<file path="src/rtl/dmem_arb_pkg.sv">
// dmem_arb_pkg: shared state/owner encodings and default widths for the data memory arbiter
package dmem_arb_pkg;
  localparam int ADDR_W_DEF = 8;
  localparam int DATA_W_DEF = 16;
  typedef enum logic [1:0] {IDLE = 2'd0, ACCESS = 2'd1, RESP = 2'd2} state_t;
  typedef enum logic {CPU = 1'b0, DBG = 1'b1} owner_t;
endpackage

</file>
<file path="src/rtl/dmem_rr_pick.sv">
// dmem_rr_pick: two-way round-robin picker; req/gnt bit0 = cpu, bit1 = dbg; on a tie the side not granted last wins
module dmem_rr_pick
  import dmem_arb_pkg::*;
(
  input  logic [1:0] req,
  input  owner_t     last,
  output logic [1:0] gnt
);
  assign gnt[0] = req[0] & (~req[1] | (last == DBG));
  assign gnt[1] = req[1] & (~req[0] | (last == CPU));
endmodule

</file>
<file path="src/rtl/dmem_arbiter.sv">
// dmem_arbiter: arbitrates cpu and debug ports onto one synchronous data RAM
// ports: clk, rst_n (async active-low); cpu_*/dbg_* request ports (req/wr/addr/wdata in, gnt/rdata/rvalid out);
//        mem_addr/mem_wdata/mem_wr registered to RAM, mem_rdata from RAM; arb_state current state code
module dmem_arbiter
  import dmem_arb_pkg::*;
#(
  parameter int ADDR_W = ADDR_W_DEF,
  parameter int DATA_W = DATA_W_DEF
) (
  input  logic              clk,
  input  logic              rst_n,
  input  logic              cpu_req,
  input  logic              cpu_wr,
  input  logic [ADDR_W-1:0] cpu_addr,
  input  logic [DATA_W-1:0] cpu_wdata,
  output logic              cpu_gnt,
  output logic [DATA_W-1:0] cpu_rdata,
  output logic              cpu_rvalid,
  input  logic              dbg_req,
  input  logic              dbg_wr,
  input  logic [ADDR_W-1:0] dbg_addr,
  input  logic [DATA_W-1:0] dbg_wdata,
  output logic              dbg_gnt,
  output logic [DATA_W-1:0] dbg_rdata,
  output logic              dbg_rvalid,
  output logic [ADDR_W-1:0] mem_addr,
  output logic [DATA_W-1:0] mem_wdata,
  output logic              mem_wr,
  input  logic [DATA_W-1:0] mem_rdata,
  output logic [1:0]        arb_state
);
  state_t state;
  owner_t owner, last;
  logic [DATA_W-1:0] cpu_rdata_q, dbg_rdata_q;
  logic [1:0] req_m, gnt;
  logic decide;
  // an ACCESS cycle with mem_wr low is a read, which must go through RESP before the next decision
  assign decide = (state == IDLE) | (state == RESP) | ((state == ACCESS) & mem_wr);
  // the owner still holds req during its grant cycle; that req is already served
  assign req_m = {dbg_req & ~((state == ACCESS) & (owner == DBG)),
                  cpu_req & ~((state == ACCESS) & (owner == CPU))};
  dmem_rr_pick u_pick (.req(req_m), .last(last), .gnt(gnt));
  // RAM data appears during RESP, so it is passed straight through and captured for holding
  assign cpu_rdata = cpu_rvalid ? mem_rdata : cpu_rdata_q;
  assign dbg_rdata = dbg_rvalid ? mem_rdata : dbg_rdata_q;
  assign arb_state = state;
  always_ff @(posedge clk or negedge rst_n) begin
    if (!rst_n) begin
      state       <= IDLE;
      owner       <= CPU;
      last        <= DBG;
      cpu_gnt     <= 1'b0;
      dbg_gnt     <= 1'b0;
      cpu_rvalid  <= 1'b0;
      dbg_rvalid  <= 1'b0;
      mem_wr      <= 1'b0;
      mem_addr    <= '0;
      mem_wdata   <= '0;
      cpu_rdata_q <= '0;
      dbg_rdata_q <= '0;
    end else begin
      cpu_gnt    <= 1'b0;
      dbg_gnt    <= 1'b0;
      cpu_rvalid <= 1'b0;
      dbg_rvalid <= 1'b0;
      mem_wr     <= 1'b0;
      if (cpu_rvalid) cpu_rdata_q <= mem_rdata;
      if (dbg_rvalid) dbg_rdata_q <= mem_rdata;
      if (decide && |gnt) begin
        state     <= ACCESS;
        owner     <= gnt[1] ? DBG : CPU;
        last      <= gnt[1] ? DBG : CPU;
        cpu_gnt   <= gnt[0];
        dbg_gnt   <= gnt[1];
        mem_wr    <= gnt[1] ? dbg_wr : cpu_wr;
        mem_addr  <= gnt[1] ? dbg_addr : cpu_addr;
        mem_wdata <= gnt[1] ? dbg_wdata : cpu_wdata;
      end else if (state == ACCESS && !mem_wr) begin
        state      <= RESP;
        cpu_rvalid <= owner == CPU;
        dbg_rvalid <= owner == DBG;
      end else begin
        state <= IDLE;
      end
    end
  end
endmodule

</file>
<file path="config.mk">
export PLATFORM = ihp-sg13g2
export DESIGN_NAME = dmem_arbiter
export DESIGN_NICKNAME = d
export VERILOG_FILES = /design/src/rtl/dmem_arb_pkg.sv /design/src/rtl/dmem_rr_pick.sv /design/src/rtl/dmem_arbiter.sv
export SDC_FILE = /design/constraint.sdc
export NUM_CORES = 1
export LEC_CHECK = 0
export BUFFER_PORTS_ARGS = -buffer_cell sg13g2_buf_2
export CAP_MARGIN = 10
export CORE_ASPECT_RATIO = 0.9
export CORE_MARGIN = 20
export CORE_UTILIZATION = 41
export DETAILED_ROUTE_END_ITERATION = 10
export PLACE_DENSITY = 0.67
export SLEW_MARGIN = 30
export SYNTH_ARGS = -nofsm -noshare
export SYNTH_HDL_FRONTEND = slang
export SYNTH_HIERARCHICAL = 1
export SYNTH_SLANG_ARGS = --single-unit
export TNS_END_PERCENT = 1
</file>
<file path="constraint.sdc">
create_clock -name clk -period 1.9 [get_ports clk]
set_clock_uncertainty 0.1 [all_clocks]
set_input_delay 0.19 -clock clk [delete_from_list [all_inputs] [get_ports clk]]
set_output_delay 0.19 -clock clk [all_outputs]
set_load 0.01 [all_outputs]
</file>
==> summary.txt, run 1 <==
Vias per Instance: 5.23
DRT antenna net count: 0
I/O pins: 133
Hold Path Class: input port to flop
Nets: 433
Warnings from Yosys: 4
First-pass DRT Iterations: 4
Post-route clock period utilization: 87.6%
Yosys cell types: 19
TritonCTS clock tree: done
Area grow syn2layout: 38.3%
Cell Chain, Critical Path: nand2b_1, o21ai_1, inv_1, a21oi_1, buf_1, buf_1, mux2_1, mux2_2
Die Ht: 145 um
CP max stage cell: dfrbpq_1
Worst slew margin: 86.2%
WP data required: 2.02 ns
CP arrival: 1.78 ns
Max-fanout violation count: 1
CTS root buf: buf_4
Syn Nets: 249
1st-iter DRT viols: 80
Routed length per instance: 29.1 um
Comb pwr share: 32.4%
Clock network fraction of design power: 17.7%
Switching Fraction: 23.4%
Status: finished, violations left
CTS clk-pin slew, worst paths: 0.03 ns
Failing checks: fanout limit
Final setup fails: 0
Synthesized cell area: 0.00507 mm2
Crit path max fanout: 8
Register-to-Register Path Depth: 8
Vias in the first global route: 2345
H-Tree Depth: 4
Tap Count: 0
Die Wd: 157 um
Worst setup SP type: flop
Cell-internal power: 4.59 mW
Sink Count: 65
Initial antenna violation count: 0
CP dominant cell by count: buf_1
DRC Markers: 0
Crit Path Class: flop to flop
Setup_tns: 0 ns
Leak: 363 nW
Slew Viols, Final: 0
Postcts setup bufs: 0
Later-pin clock latency in the skew report: 0.33 ns
Total Wirelength: 10.9 mm
Least-Margin Pin Slew: 0.346 ns
Number of max-cap violations: 0
Vias: 1966
First-pass GRT wire length: 16.3 mm
Post-synthesis sequential area ratio: 62.8%
Power Density: 855 mW/mm2
Fmax: 601 MHz
N_diodes: 0
Port Buffers: 132
FF-to-FF End: mem_addr[7]
Synthesized flop and latch total: 65
Syn avg cell area: 28.3 um2
Peak per-stage delay on the critical path: 0.23 ns
Critical Path Sink: mem_addr[7]
Effective utilization at floorplan: 42.6%
Gpl congestion: 0.581
CTS max path bufs: 2
PnR Total Power: 5.99 mW
Die ar.: 0.0229 mm2
Fraction of layout cells with a size suffix above 1: 42.0%
Total track usage: 6.65%
R2r startpoint: arb_state[0]
Global-route congestion overflow total: 0
Largest net degree at the start of global routing: 17
Std-Cell Rows: 27
Peak VDD IR: 0.00841 V
Synth Instances: 179
Num CTS Buffers: 17
Seq pwr share: 49.9%
Critical Path Start: arb_state[0]
Min Tclk post-route: 1.66 ns
Hold Vio Cnt, Final: 0
Reg2reg setup slack: 0.24 ns
Sw power: 1.40 mW
Core area: 0.0119 mm2
RSZ-0062 raised after global routing: false
Nature of the critical path endpoint: flop
Post-DP HPWL: 8.63 mm
-- routing by layer --
| metal | vias up | part of all wire [%] | GRT usage, % | wire length [um] |
|---|---|---|---|---|
| Metal1 | 1068 | - | - | - |
| Metal2 | 886 | 47 | 14.2 | 5140 |
| Metal3 | 12 | 52 | 12.4 | 5700 |
| Metal4 | 0 | 0.85 | 0.157 | 93 |
| Metal5 | - | 0 | 0 | 0 |
-- worst max-delay path: cells and delay by family (launching register included) --
family / cells / cell delay [ns]
simple gates: 1 / 0.11
buf+inv: 3 / 0.52
mux: 2 / 0.34
compound gates: 2 / 0.25
flops: 1 / 0.23
-- Yosys cell counts --
cell type  count  share of area, %
mux2_1        75                27
dfrbpq_1      65                63
mux2_2         6               2.4
buf_2          5              0.90
inv_1          5              0.54
and2_1         4              0.72
a21oi_1        3              0.54
a21o_1         2              0.50
buf_16         2               1.8
buf_8          2              0.93
nand2b_1       2              0.36
a22oi_1        1              0.21
buf_4          1              0.29
inv_2          1              0.14
nand2b_2       1              0.29
nand3b_1       1              0.25
nor2_1         1              0.14
nor3_1         1              0.18
o21ai_1        1              0.18
-- cell usage in the layout, fill, tap and decap left out --
| cell type | n |
|---|---|
| buf_2 | 133 |
| mux2_1 | 75 |
| dfrbpq_1 | 65 |
| buf_1 | 25 |
| inv_1 | 20 |
| dlygate4sd3_1 | 17 |
| buf_8 | 16 |
| mux2_2 | 6 |
| and2_1 | 4 |
| a21oi_1 | 3 |
| nand2b_1 | 2 |
| a21o_1 | 2 |
| nand3b_1 | 1 |
| o21ai_1 | 1 |
| nand2b_2 | 1 |
| inv_2 | 1 |
| a22oi_1 | 1 |
| nor2_1 | 1 |
| nor3_1 | 1 |
| buf_4 | 1 |
-- metrics by stage --
step	area [um2]	hold slack [ns]	util, %	instances	setup slack [ns]
3_3_place_gp	6260	0.206	52.6	327	0.301
5_1_grt	7010	0.0111	58.9	376	0.0674
6_report	7010	0.0276	58.9	376	0.236
2_1_floorplan	5070	0.176	-	179	0.527
4_1_cts	7010	0.0127	58.9	376	0.208
3_5_place_dp	6260	0.199	52.6	327	0.244
-- flip-flops by register name, summed over array words and instances, names as in the netlist --
register,count
dbg_gnt,1
mem_wr,1
mem_addr,8
dbg_rvalid,1
last,1
mem_wdata,16
owner,1
arb_state,2
cpu_rdata_q,16
cpu_rvalid,1
dbg_rdata_q,16
cpu_gnt,1
-- worst min path at each step --
stage,start,endpoint,slack [ns],cells after the start
2_1_floorplan,owner,cpu_rvalid,0.18,1
3_3_place_gp,mem_wr,cpu_rvalid,0.21,1
3_5_place_dp,last,last,0.20,2
4_1_cts,dbg_wr,mem_wr,0.01,3
5_1_grt,dbg_wr,mem_wr,0.01,3
6_report,dbg_wr,mem_wr,0.03,3
-- layout make-up --
| type | instances | area (um2) |
|---|---|---|
| clock inverter | 15 | 81.6 |
| clock buffer | 17 | 392 |
| sequential | 65 | 3180 |
| fill | 606 | 4900 |
| inverter | 6 | 34.5 |
| timing repair buffer | 175 | 1670 |
| multi-input combinational | 98 | 1650 |
-- kinds of logic after synthesis --
family	Yosys count	share of synthesized area, %
flops	65	62.8
mux	81	29.2
compound gates	7	1.43
buf+inv	16	4.58
simple gates	10	1.93
-- power groups by stage --
stage	logic (mW)	registers [mW]	clock network (mW)
2_1_floorplan	1.23	3.01	0
3_3_place_gp	1.94	3.00	0
3_5_place_dp	1.97	3.01	0
4_1_cts	1.99	3.00	1.08
5_1_grt	2.12	3.05	1.14
6_report	1.94	2.99	1.06
-- what timing repair did --
item	4_1_cts	5_1_grt
hold buffers	17	0
endpoints found under the hold margin	35	0
gates resized for setup	0	0
Power figures use the tool's default switching activity.
==> run 2, diff against run 1 <==
- ABC_AREA: not set -> 1
- PLACE_DENSITY: 0.67 -> 0.66
- TNS_END_PERCENT: 1 -> not set
==> run 2 against run 1 <==
The flow still finishes with violations (fanout limit). Non-clock buffer count up 7. Synthesized cell count up 33%. Worst hold slack better by 0.0040 ns. Core utilization down 1.3 points. Via count up 13%. Global-route usage up 0.091 points. Combinational power up 9%. Clock-buffer cell count unchanged. Routed wire length up 4.9%. Total power up 3.1%. Critical path type unchanged. Highest routed layer unchanged.
==> summary.txt, run 2 <==
Commonest non-fill, non-tap cell in the layout: buf_2
Synth Instances: 238 (+33%)
Warnings from Yosys: 4 (unchanged)
I/O pins: 133 (unchanged)
Later-pin clock latency in the skew report: 0.33 ns (about the same)
CP max stage cell: dlygate4sd3_1
Switching Fraction: 26.6% (+3.2 points)
Total track usage: 6.74% (+0.091 points)
CP top delay family: buffers and inverters
Gpl congestion: 0.570 (-1.9%)
Worst setup SP type: flop
N_diodes: 0 (unchanged)
Syn avg cell area: 22.7 um2 (-20%)
Post-DP HPWL: 9.08 mm (+5.2%)
Global-route congestion overflow total: 0 (unchanged)
Worst path buffer plus inverter count: 4 (+1)
Least-Margin Pin Slew: 0.269 ns (-0.0765 ns)
Peak per-stage delay on the critical path: 0.37 ns (+0.14 ns)
Hold Vio Cnt, Final: 0 (unchanged)
Postcts setup bufs: 0 (unchanged)
CTS max path bufs: 2 (unchanged)
Std-Cell Rows: 28 (+3.7%)
H-Tree Depth: 4 (unchanged)
Synthesized flop and latch total: 65 (unchanged)
Post-synthesis sequential area ratio: 59.0% (-3.8 points)
Effective utilization at floorplan: 42.3% (-0.24 points)
DP Cell Count: 388 (+19%)
Filler cells: 678 (+12%)
Peak VDD IR: 0.0119 V (+42%)
Die Ht: 149 um (+2.3%)
Total Wirelength: 11.5 mm (+4.9%)
Status: finished, violations left
Post-route clock period utilization: 92.6% (+5.0 points)
Number of max-cap violations: 0 (unchanged)
Power Density: 841 mW/mm2 (-1.7%)
Hold endpoint: mem_wdata[5]
CTS root buf: buf_4
Syn Nets: 308 (+24%)
Hold path startpoint: cpu_wdata[5]
Clock network fraction of design power: 17.2% (-0.5 points)
Failing checks: fanout limit
Most frequent cells in the layout: 136 x buf_2, 65 x dfrbpq_1, 56 x mux2_1
Critical Path Start: arb_state[0]
Most frequent cells after synthesis: 65 x dfrbpq_1, 56 x mux2_1, 41 x nand2_2
CTS clk-pin slew, worst paths: 0.03 ns (about the same)
FF-to-FF End: mem_wr
Slew Viols, Final: 0 (unchanged)
Largest regs: cpu_rdata_q x16, dbg_rdata_q x16, mem_wdata x16
Worst Slack Setup Final: 0.140 ns (-0.0959 ns)
Routed length per instance: 26.1 um (-10%)
Tap Count: 0 (unchanged)
WP data required: 2.02 ns (about the same)
Most common cell in the synthesized netlist: dfrbpq_1
Die Wd: 161 um (+2.4%)
Setup_tns: 0 ns (unchanged)
Register-to-Register Path Depth: 9 (+1)
Vias: 2214 (+13%)
Synthesized cell area: 0.00540 mm2 (+6.5%)
Vias per Instance: 5.04 (-3.5%)
Synth area leaders: dfrbpq_1 59%, mux2_1 19%, nand2_2 8.3%, nand2_1 5.2%, buf_16 2.5%
Hold Path Cell Cnt: 4 (+1)
Yosys cell types: 17 (-2)
Die ar.: 0.0240 mm2 (+4.8%)
Initial antenna violation count: 0 (unchanged)
Nets: 496 (+15%)
CP arrival: 1.88 ns (+0.10 ns)
Cell-internal power: 4.54 mW (-1.2%)
RSZ-0062 raised after global routing: false
Worst slew margin: 89.3% (+3.1 points)
Top-area cell type share of the netlist area: 59.0% (-3.8 points)
Cell Chain, Critical Path: inv_1, nor2_1, a21oi_1, a21oi_2, o21ai_1, buf_2, buf_1, a21oi_1, dlygate4sd3_1
Area grow syn2layout: 36.1%
Fraction of layout cells with a size suffix above 1: 45.3% (+3.3 points)
TritonCTS clock tree: done
Final core utilization: 57.6% (-1.3 points)
Final setup fails: 0 (unchanged)
Ys flop type: dfrbpq_1
Crit Path Class: flop to flop
Min Tclk post-route: 1.76 ns (+0.0959 ns)
1st-iter DRT viols: 68 (-15%)
Crit path max fanout: 8 (unchanged)
Leak: 396 nW (+9.2%)
Core area: 0.0128 mm2 (+7.1%)
Nature of the critical path endpoint: flop
Largest net degree at the start of global routing: 17 (unchanged)
Vias in the first global route: 2570 (+9.6%)
Sw power: 1.64 mW (+17%)
Reg2reg setup slack: 0.14 ns (-0.10 ns)
First-pass GRT wire length: 17.5 mm (+7.1%)
Num CTS Buffers: 17 (unchanged)
Max-fanout violation count: 1 (unchanged)
R2r startpoint: arb_state[0]
Fmax: 568 MHz (-5.4%)
CP dominant cell by count: a21oi_1
Comb pwr share: 34.2% (+1.8 points)
Sink Count: 65 (unchanged)
DRT antenna net count: 0 (unchanged)
Pre-CTS setup slack: 0.242 ns (-0.00252 ns)
DRC Markers: 0 (unchanged)
Seq pwr share: 48.6% (-1.3 points)
Leading area contributor after synthesis: dfrbpq_1
First-pass DRT Iterations: 3 (-1)
PnR Total Power: 6.18 mW (+3.1%)
Hold Path Class: input port to flop
Port Buffers: 132 (unchanged)
Final cell count without fillers: 439 (+17%)
-- run 2: layout make-up --
cell class                 count  area (um2)  share of cell area (%)
timing repair buffer         182        1750                    23.8
inverter                      10        67.1                   0.914
clock inverter                15        81.6                    1.11
sequential                    65        3180                    43.3
clock buffer                  17         392                    5.33
multi-input combinational    150        1870                    25.5
-- run 2: what timing repair did --
action / in CTS / in global routing
setup endpoints to repair: 0 / 1
hold buffers: 19 / 0
resized for setup: 0 / 1
endpoints found under the hold margin: 34 / 0
-- run 2: tightest hold or removal path: stages --
cell	delay, ns
buf_2	0.06
mux2_1	0.10
nand2_1	0.05
nand2_2	0.03
-- run 2: how the worst max path moves through the flow --
stage | to | slack (ns) | cells past startpoint
after floorplan | mem_wdata[10] | 0.54 | 11
after global placement | mem_wdata[5] | 0.27 | 9
after detailed placement | mem_wdata[12] | 0.24 | 9
after CTS | mem_wr | 0.02 | 9
after global routing | mem_wr | 0.008 | 9
final | mem_wr | 0.14 | 9
-- run 2: cells by family (layout without fill, tap and decap cells) --
group	Yosys count	count (layout)	share of synthesized area [%]
AO/OA/AOI/OAI	8	8	1.38
buffers and inverters	23	224	6.39
flip-flops	65	65	59.0
multiplexers	56	56	18.8
AND/OR/NAND/NOR	86	86	14.4
-- run 2: metal layers --
layer | track usage, % | wire length (um) | vias to the layer above
Metal1 | - | - | 1221
Metal2 | 14.8 | 5560 | 991
Metal3 | 12.4 | 5920 | 2
Metal4 | 0 | 4 | 0
Metal5 | 0 | 0 | -
-- run 2: metrics by stage --
stage	hold WS [ns]	instance area, um2
2_1_floorplan	0.171	5400
3_3_place_gp	0.183	6560
3_5_place_dp	0.184	6560
4_1_cts	0.0169	7340
5_1_grt	0.0172	7350
6_report	0.0316	7350
-- run 2: power groups by stage --
stage               Combinational, mW  Clock, mW  Sequential (mW)
floorplan                        1.38          0             3.03
global placement                 2.09          0             3.01
detailed placement               2.11          0             3.03
CTS                              2.15       1.09             3.01
global route                     2.32       1.15             3.06
finish                           2.11       1.06             3.00
==> run 3, diff against run 2 <==
- CORE_MARGIN: 20 -> not set
- SLEW_MARGIN: 30 -> 20
==> run 3 against run 2 <==
The run still ends with fanout limit unresolved. Die area is 6.4% lower. Flip-flop and latch count stayed put. Sequential power barely moved. Sequential share of layout area down 0.39 points. Critical endpoint is now mem_addr[1]. Largest cell class unchanged. Highest routed layer unchanged.
==> summary.txt, run 3 (synthesis gave the netlist of run 2 again) <==
PnR Total Power: 6.23 mW (+0.92%)
Sw power: 1.62 mW (-1.1%)
Vias per Instance: 4.93 (-2.3%)
FF-to-FF End: mem_addr[1]
Comb pwr share: 35.1% (+0.9 points)
Most frequent cells in the layout: 136 x buf_2, 65 x dfrbpq_1, 56 x mux2_1
Total Wirelength: 11.1 mm (-3.3%)
CP arrival: 1.79 ns (-0.09 ns)
Worst slew margin: 81.9% (-7.3 points)
DRC Markers: 0 (unchanged)
Crit Path Class: flop to flop
Final hold slack: 0.0384 ns (+0.00683 ns)
Peak VDD IR: 0.00981 V (-18%)
H-Tree Depth: 4 (unchanged)
Later-pin clock latency in the skew report: 0.33 ns (about the same)
Die Wd: 156 um (-3.1%)
Sink Count: 65 (unchanged)
Leak: 391 nW (-1.3%)
Post-route clock period utilization: 88.2% (-4.4 points)
Largest regs: cpu_rdata_q x16, dbg_rdata_q x16, mem_wdata x16
Core area: 0.0128 mm2 (unchanged)
Cell-internal power: 4.61 mW (+1.7%)
RSZ-0062 raised after global routing: false
Seq pwr share: 48.1% (-0.5 points)
1st-iter DRT viols: 73 (+7.4%)
Routed length per instance: 25.2 um (-3.8%)
Min Tclk post-route: 1.68 ns (-0.0845 ns)
Tap Count: 0 (unchanged)
Crit path max fanout: 7 (-1)
First-pass DRT Iterations: 4 (+1)
Initial antenna violation count: 0 (unchanged)
Nature of the critical path endpoint: flop
First-pass GRT wire length: 17.0 mm (-2.9%)
Worst setup SP type: flop
Global-route congestion overflow total: 0 (unchanged)
Setup_tns: 0 ns (unchanged)
I/O pins: 133 (unchanged)
Least-Margin Pin Slew: 0.453 ns (+0.183 ns)
Reg2reg setup slack: 0.22 ns (+0.08 ns)
Hold Vio Cnt, Final: 0 (unchanged)
CTS root buf: buf_4
Number of max-cap violations: 0 (unchanged)
CTS max path bufs: 2 (unchanged)
Routing usage on Metal2: 15.8% (+1.0 points)
Hold Path Cell Cnt: 4 (unchanged)
Largest net degree at the start of global routing: 17 (unchanged)
Total track usage: 6.99% (+0.24 points)
Dpl cell area: 0.00663 mm2 (+1.1%)
N_diodes: 0 (unchanged)
Hold endpoint: mem_addr[5]
CTS clk-pin slew, worst paths: 0.03 ns (about the same)
Die Ht: 144 um (-3.4%)
Gpl congestion: 0.581 (+1.9%)
Fraction of layout cells with a size suffix above 1: 45.6% (+0.25 points)
TritonCTS clock tree: done
Clock network fraction of design power: 16.8% (-0.4 points)
Max-fanout violation count: 1 (unchanged)
Effective utilization at floorplan: 42.3% (unchanged)
Fmax: 597 MHz (+5.0%)
Metal3 Usage GRT: 12.5% (+0.044 points)
Power Density: 841 mW/mm2 (about the same)
Std-Cell Rows: 28 (unchanged)
Slew Viols, Final: 0 (unchanged)
Hold path startpoint: dbg_addr[5]
Commonest non-fill, non-tap cell in the layout: buf_2
Status: finished, violations left
Vias: 2174 (-1.8%)
Register-to-Register Path Depth: 9 (unchanged)
Grt Metal4 use: 0% (unchanged)
Num CTS Buffers: 17 (unchanged)
Area grow syn2layout: 37.3%
Vias in the first global route: 2534 (-1.4%)
Postcts setup bufs: 0 (unchanged)
Failing checks: fanout limit
Final setup fails: 0 (unchanged)
Port Buffers: 132 (unchanged)
Post-layout instance area: 0.00741 mm2 (+0.91%)
Layer with the highest usage: Metal2
Die ar.: 0.0224 mm2 (-6.4%)
R2r startpoint: arb_state[0]
Post-DP HPWL: 8.78 mm (-3.4%)
Nets: 498 (+0.40%)
WP data required: 2.01 ns (about the same)
Switching Fraction: 26.0% (-0.53 points)
DRT antenna net count: 0 (unchanged)
Hold Path Class: input port to flop
==> run 3: layer usage <==
layer | up-vias | routed length [um]
Metal2 | 927 | 5420
Metal1 | 1229 | -
Metal4 | 0 | 63
Metal5 | - | 0
Metal3 | 18 | 5610
==> run 3: timing repair <==
item / CTS / global route
setup endpoints to repair: 0 / 1
hold buffers: 19 / 0
hold endpoints to repair: 36 / 0
resized for setup: 0 / 1
==> run 3: critical path: stages, from the launching register on <==
cell	delay [ns]
dfrbpq_1	0.22
inv_1	0.06
nor2_1	0.08
a21oi_1	0.12
a21oi_1	0.23
buf_1	0.23
buf_1	0.20
mux2_1	0.20
nand2_1	0.05
nand2_2	0.05
==> run 3: worst max path at each step <==
| stage | cells past startpoint | endpoint | start |
|---|---|---|---|
| after floorplan | 11 | mem_wdata[10] | arb_state[0] |
| after global placement | 9 | mem_wdata[6] | arb_state[0] |
| after detailed placement | 9 | mem_wdata[12] | arb_state[0] |
| after CTS | 9 | mem_wdata[15] | arb_state[0] |
| after global routing | 9 | mem_wdata[15] | arb_state[0] |
| final | 9 | mem_addr[1] | arb_state[0] |
==> run 3: power by group through the flow <==
stage / sequential, mW / clock (mW) / combinational (mW)
after floorplan: 3.03 / 0 / 1.38
after global placement: 3.01 / 0 / 2.17
after detailed placement: 3.02 / 0 / 2.20
after CTS: 3.01 / 1.07 / 2.24
after global routing: 3.05 / 1.14 / 2.41
final: 3.00 / 1.05 / 2.19
==> run 3: stage by stage <==
step | utilization (%) | std cells | setup slack [ns]
2_1_floorplan | - | 238 | 0.537
3_3_place_gp | 52.0 | 390 | 0.237
3_5_place_dp | 52.0 | 390 | 0.157
4_1_cts | 58.1 | 441 | 0.152
5_1_grt | 58.1 | 441 | 0.0847
6_report | 58.1 | 441 | 0.224
==> run 3: layout make-up <==
type | count | area [um2]
Timing Repair Buffer | 184 | 1820
Sequential cell | 65 | 3180
Inverter | 10 | 67.1
Multi-Input combinational cell | 150 | 1870
Clock inverter | 15 | 81.6
Clock buffer | 17 | 392
Fill cell | 689 | 5340
